## src/rtl/full_adder_311.sv

```systemverilog
// full_adder_311: single-bit full adder with registered sum/carry, exposed half-adder terms and an accept counter
module full_adder_311 (
    input  logic       clk_311,
    input  logic       rst_311,
    input  logic       v_311,
    input  logic       a_311,
    input  logic       b_311,
    input  logic       c_311,
    output logic       s_311,
    output logic       cy_311,
    output logic       x_311,
    output logic       y_311,
    output logic       z_311,
    output logic       vo_311,
    output logic [7:0] cnt_311
);
    logic x, y, z, s, cy;
    // Two cascaded half adders; their terms are kept so they can be probed downstream.
    always_comb begin
        x  = a_311 ^ b_311;
        y  = a_311 & b_311;
        z  = x & c_311;
        s  = x ^ c_311;
        cy = y | z;
    end
    always_ff @(posedge clk_311 or posedge rst_311) begin
        if (rst_311) begin
            s_311   <= 1'b0;
            cy_311  <= 1'b0;
            x_311   <= 1'b0;
            y_311   <= 1'b0;
            z_311   <= 1'b0;
            vo_311  <= 1'b0;
            cnt_311 <= 8'd0;
        end else begin
            vo_311 <= v_311;
            if (v_311) begin
                s_311   <= s;
                cy_311  <= cy;
                x_311   <= x;
                y_311   <= y;
                z_311   <= z;
                cnt_311 <= cnt_311 + 8'd1;
            end
        end
    end
endmodule

```

## config.mk

```make
export PLATFORM = asap7
export DESIGN_NAME = full_adder_311
export DESIGN_NICKNAME = d
export VERILOG_FILES = /design/src/rtl/full_adder_311.sv
export SDC_FILE = /design/constraint.sdc
export NUM_CORES = 1
export LEC_CHECK = 0
export ABC_CLOCK_PERIOD_IN_PS = 310
export BUFFER_PORTS_ARGS = -buffer_cell BUFx4_ASAP7_75t_R
export CORE_MARGIN = 3
export CORE_UTILIZATION = 45
export CORNER = TC
export CTS_BUF_LIST = BUFx16f_ASAP7_75t_R
export DETAILED_ROUTE_END_ITERATION = 16
export MAX_ROUTING_LAYER = M5
export PLACE_DENSITY = 0.79
export SLEW_MARGIN = 15
export SYNTH_ARGS = -nofsm -noshare
export SYNTH_HDL_FRONTEND = slang
export SYNTH_SLANG_ARGS = --single-unit
export TNS_END_PERCENT = 30
```

## constraint.sdc

```tcl
# times in ps, capacitances in fF
create_clock -name clk_311 -period 310 [get_ports clk_311]
set_input_delay 46.5 -clock clk_311 [delete_from_list [all_inputs] [get_ports clk_311]]
set_output_delay 46.5 -clock clk_311 [all_outputs]
set_load 3 [all_outputs]
```

After elaboration in Yosys (flattened, before gate mapping):

Cells that the tools add are included.

* register bits: 14
* output and inout bits: 14
* input bits: 6
* logic and storage cells: 13

* bitwise gates (word level): 5
* add/subtract/negate cells: 1

Operators by type and width (count)
* adder 8 x 1 -> 8 bit (second input constant): 1
* AND 1 bit: 2
* XOR 1 bit: 2
* bitwise OR 1 bit: 1

Logic depth before layout (Yosys ltp):

Gate-level depths: netlist of the first run.

* depth in word-level cells: 3
* mapped depth: 4
* gate-level depth less buffers: 4

Worst setup path before layout of the first run:

OpenSTA, ideal clock, no wires.

* path type: register to register
* start: reg cnt_311[0]
* end: reg cnt_311[7]
* required time: 282.2 ps
* library setup time: 27.8 ps
* path buffers: 0
* stages on the path, launching flop included: 4
* clock period less this slack: 215.1 ps
* arrival: 187.3 ps
* path slack: 94.9 ps
* cells stage by stage: DFFASRHQNx1 -> OR4x1 -> OR5x1 -> XNOR2x1

* word-level cells in the longest chain between the ends: 1

Ends and longest elaborated chain
* start, declared: RTL line 15 `output logic [7:0] cnt_311`
* start signal, assigned: RTL line 43 `cnt_311 <= cnt_311 + 8'd1;`
* adder 8 x 1 -> 8 bit: RTL line 43

Every way passes these cells.
A chain may end at the register's enable or synchronous reset.

Worst setup path in the final report of the first run:

Same ends and word-level chain as after synthesis.

==> key figures, run 1 <==
Run status
  • Outcome: finished, final reports clean

Global route
  • Global-route wire length before repair: between 300 and 400 µm
  • GRT Util Overall: 0.0311
  • Grt ovf: 0
  • Via count of the first global-routing pass: 629
  • Pin count of the biggest net entering global routing: 15

Yosys
  • Fraction of synthesized cell area taken by the top area cell type: 0.568
  • Flip-flop and latch count after synthesis: 14
  • Number of unique standard cell types used by synthesis: 18
  • Yosys warns: 1
  • Largest cells by area after synthesis: DFFASRHQNx1_ASAP7_75t_R, XNOR2x2_ASAP7_75t_R, INVx1_ASAP7_75t_R
  • Synth Cell Area: around 9.3 µm²
  • Largest area contributor in the synthesized netlist: DFFASRHQNx1_ASAP7_75t_R
  • Number of cells produced by synthesis: 59
  • Share of the yosys chip area belonging to registers: 0.568
  • Synthesized area per cell: 0.158 µm²

Clock tree
  • CTS-repair resized insts: 0
  • Clk root buf: BUFx16f_ASAP7_75t_R
  • Setup fix buffers added after clock tree synthesis: 0
  • Total of hold buffers inserted after clock tree synthesis: 0
  • Total number of clock tree sinks: 14
  • Clock-pin slew of the registers on the worst-case setup and hold paths: 9 ps
  • Clock insertion delay at the later pin of the skew report: ~35 ps
  • CTS tree: done
  • CTS Buffer Depth: 2
  • Maximum level of the CTS H-tree: 1
  • CTS buffer count: 3

Floorplanning
  • Area of the die: between 100 and 150 µm²
  • Placeable core area: approximately 18 µm²
  • Cell Rows: 15
  • Chip Height: 10.6 µm
  • Chip width: ~11 µm
  • Starting density of the core: 0.515
  • Number of top-level pins: 20

Setup path
  • Kind of launch point of the worst setup path: register
  • Largest stage delay on the critical path: a little under 70 ps
  • Category of the worst setup path capture point: register
  • Destination of the critical timing path: cnt_311[7]$_DFFE_PP0P_
  • Maximum fanout along the worst path: 5
  • Startpoint of the worst-slack reg-to-reg timing path: cnt_311[0]$_DFFE_PP0P_
  • Crit path cell chain: OR4x1 -> OR5x1 -> XNOR2x1
  • R2R depth: 3
  • Minimum setup slack among reg-to-reg paths: 94 ps
  • Classification of the worst setup path: register to register
  • Capture point of the worst reg-to-reg path: cnt_311[7]$_DFFE_PP0P_
  • Critical path data required time: 326 ps
  • Worst EP arrival: 232 ps
  • Critical Path Start: cnt_311[0]$_DFFE_PP0P_
  • Critical Path Slowest Stage Cell: DFFASRHQNx1_ASAP7_75t_R

STA
  • Final number of setup-violating endpoints: 0
  • Slew at the pin with the worst max-slew slack: 119 ps
  • Final Skew: 0.993 ps
  • Final setup TNS: 0 ps
  • Final number of hold-violating endpoints: 0
  • Max Clock Freq: roughly 4600 MHz
  • Relative slew margins: 0.628
  • RSZ-0062 raised after global routing: false
  • Slew Limit Fails: 0
  • Period minus WS final: 216 ps
  • Final critical-path share of the clock period: 0.698

Pwr
  • Largest voltage drop on the vdd net: ~6000 µV
  • Final Power: 0.292 mW
  • Leakage power of the design: 9.21 nW
  • Pwr/cell area: 21300 nW/µm²

Placed design
  • Quantity of I/O buffers inserted on ports: 19
  • HPWL after detailed placement: 166 µm
  • Final RePlAce weighted congestion: about 0.51

Detailed routing
  • Average via count per standard cell: 4.89
  • Number of nets with antenna violations after routing: 0
  • 1st-pass router iterations: 2
  • Remaining DRCs: 0
  • Average wire per standard cell: 1.60 µm
  • Detailed-route via count: 606
  • WL final: between 150 and 200 µm
  • Drt initial violations: 6

Cells and area
  • Share of final-layout standard cells stronger than drive strength 1: 0.362
  • Sequential cell area: 5.31 µm²
  • Multi-input gate area in the final layout: 3.21 µm²
  • Area growth, synth to finish: 46.3%
  • Diode insertion count for antenna repair: 0
  • Total Nets Final: roughly 100
  • Number of filler instances in the final layout: 83

Min path
  • Depth of the worst hold-timing path: 1
  • Worst Hold Class: primary input to register

Job
  • Number of maximum-capacitance constraint violations: 0
## worst min-delay path by stage
stage | from | end | slack (ps)
floorplan | v_311 | vo_311$_DFF_PP0_ | 36
global placement | z_311$_DFFE_PP0P_ | z_311$_DFFE_PP0P_ | 56
detailed placement | z_311$_DFFE_PP0P_ | z_311$_DFFE_PP0P_ | 57
CTS | v_311 | vo_311$_DFF_PP0_ | 33
global route | v_311 | vo_311$_DFF_PP0_ | 34
finish | v_311 | vo_311$_DFF_PP0_ | 34
## cell usage after synthesis (all sizes together)
library cell  instances
FA                    1
BUF                   1
DFFASRHQN            14
TIEHI                 1
AO21                  2
AND3                  1
AND2                  2
OAI21                 1
OR4                   2
NAND2                 4
OR5                   1
OR3                   2
OAI22                 1
XNOR2                 7
OA21                  3
INV                  16
## state kept, by name, summed over array words and instances (netlist names)
signal / cells
vo_311: 1
s_311: 1
x_311: 1
y_311: 1
z_311: 1
cnt_311: 8
cy_311: 1
## cell type report
class | count | share of cell area
clock buffers | 3 | 0.0704
clock inverters | 1 | 0.00426
inverters | 16 | 0.0522
multi-input cells | 27 | 0.235
flip-flops and latches | 14 | 0.388
well taps | 30 | 0.0640
tie cells | 14 | 0.0448
repair buffers | 19 | 0.142
## routing by layer
metal / track usage / routed length, µm / vias up
M2: 0.0413 / 59 / 328
M6: - / 0 / 0
M5: 0.0102 / 11 / 0
M1: - / - / 227
M4: 0.0202 / 25 / 15
M3: 0.0459 / 101 / 36
M7: - / 0 / -
## critical path: cells and delay by family (launching register included)
kind          cells  cell delay, ps
xor+xnor          1              14
flops             1              69
simple gates      2             113
## per-stage QoR
step / std cells / setup WS, ps / utilization / hold slack, ps / area [µm²]
after detailed placement: 120 / 73.2 / 0.697 / 56.5 / 12.7
after CTS: 124 / 93.5 / 0.753 / 33.4 / 13.7
after floorplan: 72 / 94.9 / - / 36.1 / 9.91
after global placement: 120 / 76.6 / 0.697 / 56.4 / 12.7
after global routing: 124 / 89.3 / 0.753 / 33.6 / 13.7
final: 124 / 93.5 / 0.753 / 33.7 / 13.7
## layout by cell type, fill, tap and decap left out, types with 3 or more instances in the layout
cell,n
TIEHIx1_ASAP7_75t_R,14
DFFASRHQNx1_ASAP7_75t_R,14
OA21x2_ASAP7_75t_R,3
BUFx4_ASAP7_75t_R,19
BUFx16f_ASAP7_75t_R,3
XNOR2x2_ASAP7_75t_R,5
NAND2x1_ASAP7_75t_R,4
INVx1_ASAP7_75t_R,15
## cells by family (layout without fill, tap and decap cells)
| group | count (synthesis) | after routing | share of synthesized area |
|---|---|---|---|
| xor+xnor | 7 | 7 | 0.123 |
| simple gates | 12 | 12 | 0.119 |
| compound gates | 7 | 7 | 0.0796 |
| other cells | 1 | 14 | 0.00468 |
| buf+inv | 17 | 39 | 0.0842 |
| flops | 14 | 14 | 0.568 |
| fa+ha+maj | 1 | 1 | 0.0218 |
## report_power, final
group	internal (mW)	switching, mW
Clock	0.0676	0.0234
Combinational	0.0567	0.0509
Sequential	0.0772	0.0159
Total	0.202	0.0901
Note: power is estimated with default switching activity, not from simulation.
==> run 2: changes to the inputs <==
- ABC_CLOCK_PERIOD_IN_PS: 310 -> 200
- clock period: 310 -> 200 ps (I/O delays scaled with it)
==> run 2 against run 1 <==
Design area up 4.6%. Critical path depth unchanged. First-iteration DRC count rose to 4.3 times the previous value. Count of clock-buffer cells in the layout unchanged. Die area unchanged. Final cell count up 5.6%. Setup slack worse by 93 ps. Clock power up 55%. Sequential power up 51%. Combinational power up 75%. Sequential share of layout area down 1.7 points. Largest power group unchanged.
==> key figures, run 2 (synthesized netlist as in run 1, its figures left out) <==
Run status
  • Outcome: finished, final reports clean

STA
  • Final number of setup-violating endpoints: 0
  • Hold_ws: 26.6 ps
  • RSZ-0062 raised after global routing: true
  • Slew at the pin with the worst max-slew slack: between 100 and 150 ps
  • Final number of hold-violating endpoints: 0
  • Period minus WS final: 200 ps
  • Relative slew margins: 0.645
  • Final setup TNS: 0 ps
  • Final Skew: 1.12 ps
  • Slew Limit Fails: 0
  • Max Clock Freq: 5010 MHz
  • Final critical-path share of the clock period: 0.999

Cells and area
  • Share of final-layout standard cells stronger than drive strength 1: 0.406
  • Most flops, register: cnt_311
  • Total Nets Final: 109
  • Most common cell after layout, fill and taps aside: BUFx4_ASAP7_75t_R
  • Max FFs per register: 8
  • Area growth, synth to finish: 53.0%
  • Most used cells in the layout excluding fill and tap cells: BUFx4_ASAP7_75t_R, INVx1_ASAP7_75t_R, DFFASRHQNx1_ASAP7_75t_R, TIEHIx1_ASAP7_75t_R, BUFx3_ASAP7_75t_R
  • Utilization after layout: 0.788
  • Diode insertion count for antenna repair: 0
  • Number of non-filler instances in the completed layout: approximately 130

Setup path
  • Critical path data required time: about 220 ps
  • Largest delay share family, worst path: simple AND/OR/NAND/NOR gates
  • Category of the worst setup path capture point: register
  • Largest stage delay on the critical path: 58 ps
  • Crit path cell chain: OR4x1 -> OR5x1 -> XNOR2x1
  • Worst EP arrival: 215 ps
  • Maximum fanout along the worst path: 5
  • Kind of launch point of the worst setup path: register
  • Classification of the worst setup path: register to register
  • Critical Path Slowest Stage Cell: DFFASRHQNx1_ASAP7_75t_R
  • Number of buffer and inverter instances along the worst setup path: 0

Floorplanning
  • Chip Height: 10.6 µm
  • Cell Rows: 15
  • Area of the die: 111 µm²
  • Number of top-level pins: 20
  • Placeable core area: 18.2 µm²
  • Starting density of the core: 0.515
  • Chip width: between 10 and 15 µm

Pwr
  • Leakage power of the design: 10.1 nW
  • Final Power: 0.471 mW
  • Pwr/cell area: between 30000 and 40000 nW/µm²
  • Largest voltage drop on the vdd net: 11100 µV

Clock tree
  • CTS buffer count: 3
  • Clock-pin slew of the registers on the worst-case setup and hold paths: 9 ps
  • Clock insertion delay at the later pin of the skew report: 35 ps
  • CTS tree: done
  • Total number of clock tree sinks: 14
  • Clk root buf: BUFx16f_ASAP7_75t_R
  • Total of hold buffers inserted after clock tree synthesis: 0
  • Maximum level of the CTS H-tree: 1
  • CTS Buffer Depth: 2

Job
  • Number of maximum-capacitance constraint violations: 0

Global route
  • Pin count of the biggest net entering global routing: 15
  • Via count of the first global-routing pass: 617
  • Grt ovf: 0
  • GRT Util Overall: 0.0302
  • Global-route wire length before repair: 316 µm

Detailed routing
  • Number of nets with antenna violations after routing: 0
  • Detail Route M4 WL: 30 µm
  • Detailed-route via count: between 600 and 700
  • 1st-pass router iterations: 2
  • Length of routed wiring on M2: 62 µm
  • Average via count per standard cell: 4.77
  • WL final: 196 µm
  • Drt initial violations: 26
  • M3 wire len: 91 µm
  • Remaining DRCs: 0
  • Average wire per standard cell: 1.50 µm

Min path
  • Worst Hold Class: primary input to register

Placed design
  • Number of placed cells counting well taps: 126
  • HPWL after detailed placement: 155 µm
  • Quantity of I/O buffers inserted on ports: 19
  • Final RePlAce weighted congestion: about 0.50
[run 2: cell count changes in the layout (fill, tap and decap cells not counted)]
cell                delta
BUFx3_ASAP7_75t_R      +7
BUFx4_ASAP7_75t_R      -1
BUFx4f_ASAP7_75t_R     +1
[run 2: metal layers]
| layer | vias up | GRT usage | share of wire |
|---|---|---|---|
| M4 | 15 | 0.0224 | 0.15 |
| M6 | 0 | - | 0 |
| M2 | 333 | 0.0407 | 0.32 |
| M3 | 35 | 0.0416 | 0.46 |
| M5 | 0 | 0.0105 | 0.061 |
| M7 | - | - | 0 |
| M1 | 242 | - | - |
[run 2: worst paths after layout]
kind | startpoint | end | slack [ps] | depth (start not counted)
min | c_311 | z_311$_DFFE_PP0P_ | 27 | 3
max reg2reg | cnt_311[1]$_DFFE_PP0P_ | cnt_311[7]$_DFFE_PP0P_ | 0.2 | 3
min reg2reg | z_311$_DFFE_PP0P_ | z_311$_DFFE_PP0P_ | 56 | 1
max | cnt_311[1]$_DFFE_PP0P_ | cnt_311[7]$_DFFE_PP0P_ | 0.2 | 3
min in group asynchronous | rst_311 | cnt_311[7]$_DFFE_PP0P_ | 29 | 2
max in group asynchronous | rst_311 | s_311$_DFFE_PP0P_ | 150 | 2
[run 2: where the power goes]
part / internal [mW] / leakage (nW) / switching (mW)
combinational: 0.103 / 6.00 / 0.0859
sequential: 0.120 / 2.51 / 0.0218
clock: 0.105 / 1.59 / 0.0362
total: 0.327 / 10.1 / 0.144
[run 2: cell type report]
| cell class | count | area [µm²] |
|---|---|---|
| Clock buffer | 3 | 0.962 |
| Clock inverter | 1 | 0.0583 |
| Fill cell | 82 | 3.85 |
| Inverter | 16 | 0.714 |
| Multi-Input combinational cell | 27 | 3.21 |
| Sequential cell | 14 | 5.31 |
| Tap cell | 30 | 0.875 |
| Tie cell | 14 | 0.612 |
| Timing Repair Buffer | 26 | 2.57 |
[run 2: tightest hold or removal path: cells and delay by family]
family,cells,cell delay [ps]
buf+inv,1,23
simple gates,1,11
compound gates,1,9
[run 2: metrics by stage]
stage          worst slack (ps)  area (µm²)
2_1_floorplan             -12.1        9.91
3_3_place_gp             -0.788        13.2
3_5_place_dp              -3.36        13.2
4_1_cts                  -0.806        14.3
5_1_grt                   -4.05        14.3
6_report                  0.210        14.3
[run 2: timing repair]
| item | in CTS | in global routing |
|---|---|---|
| setup endpoints to repair | 1 | 3 |
| setup buffers | 1 | 0 |
| pin swaps | 1 | 2 |
| gates resized for setup | 0 | 1 |
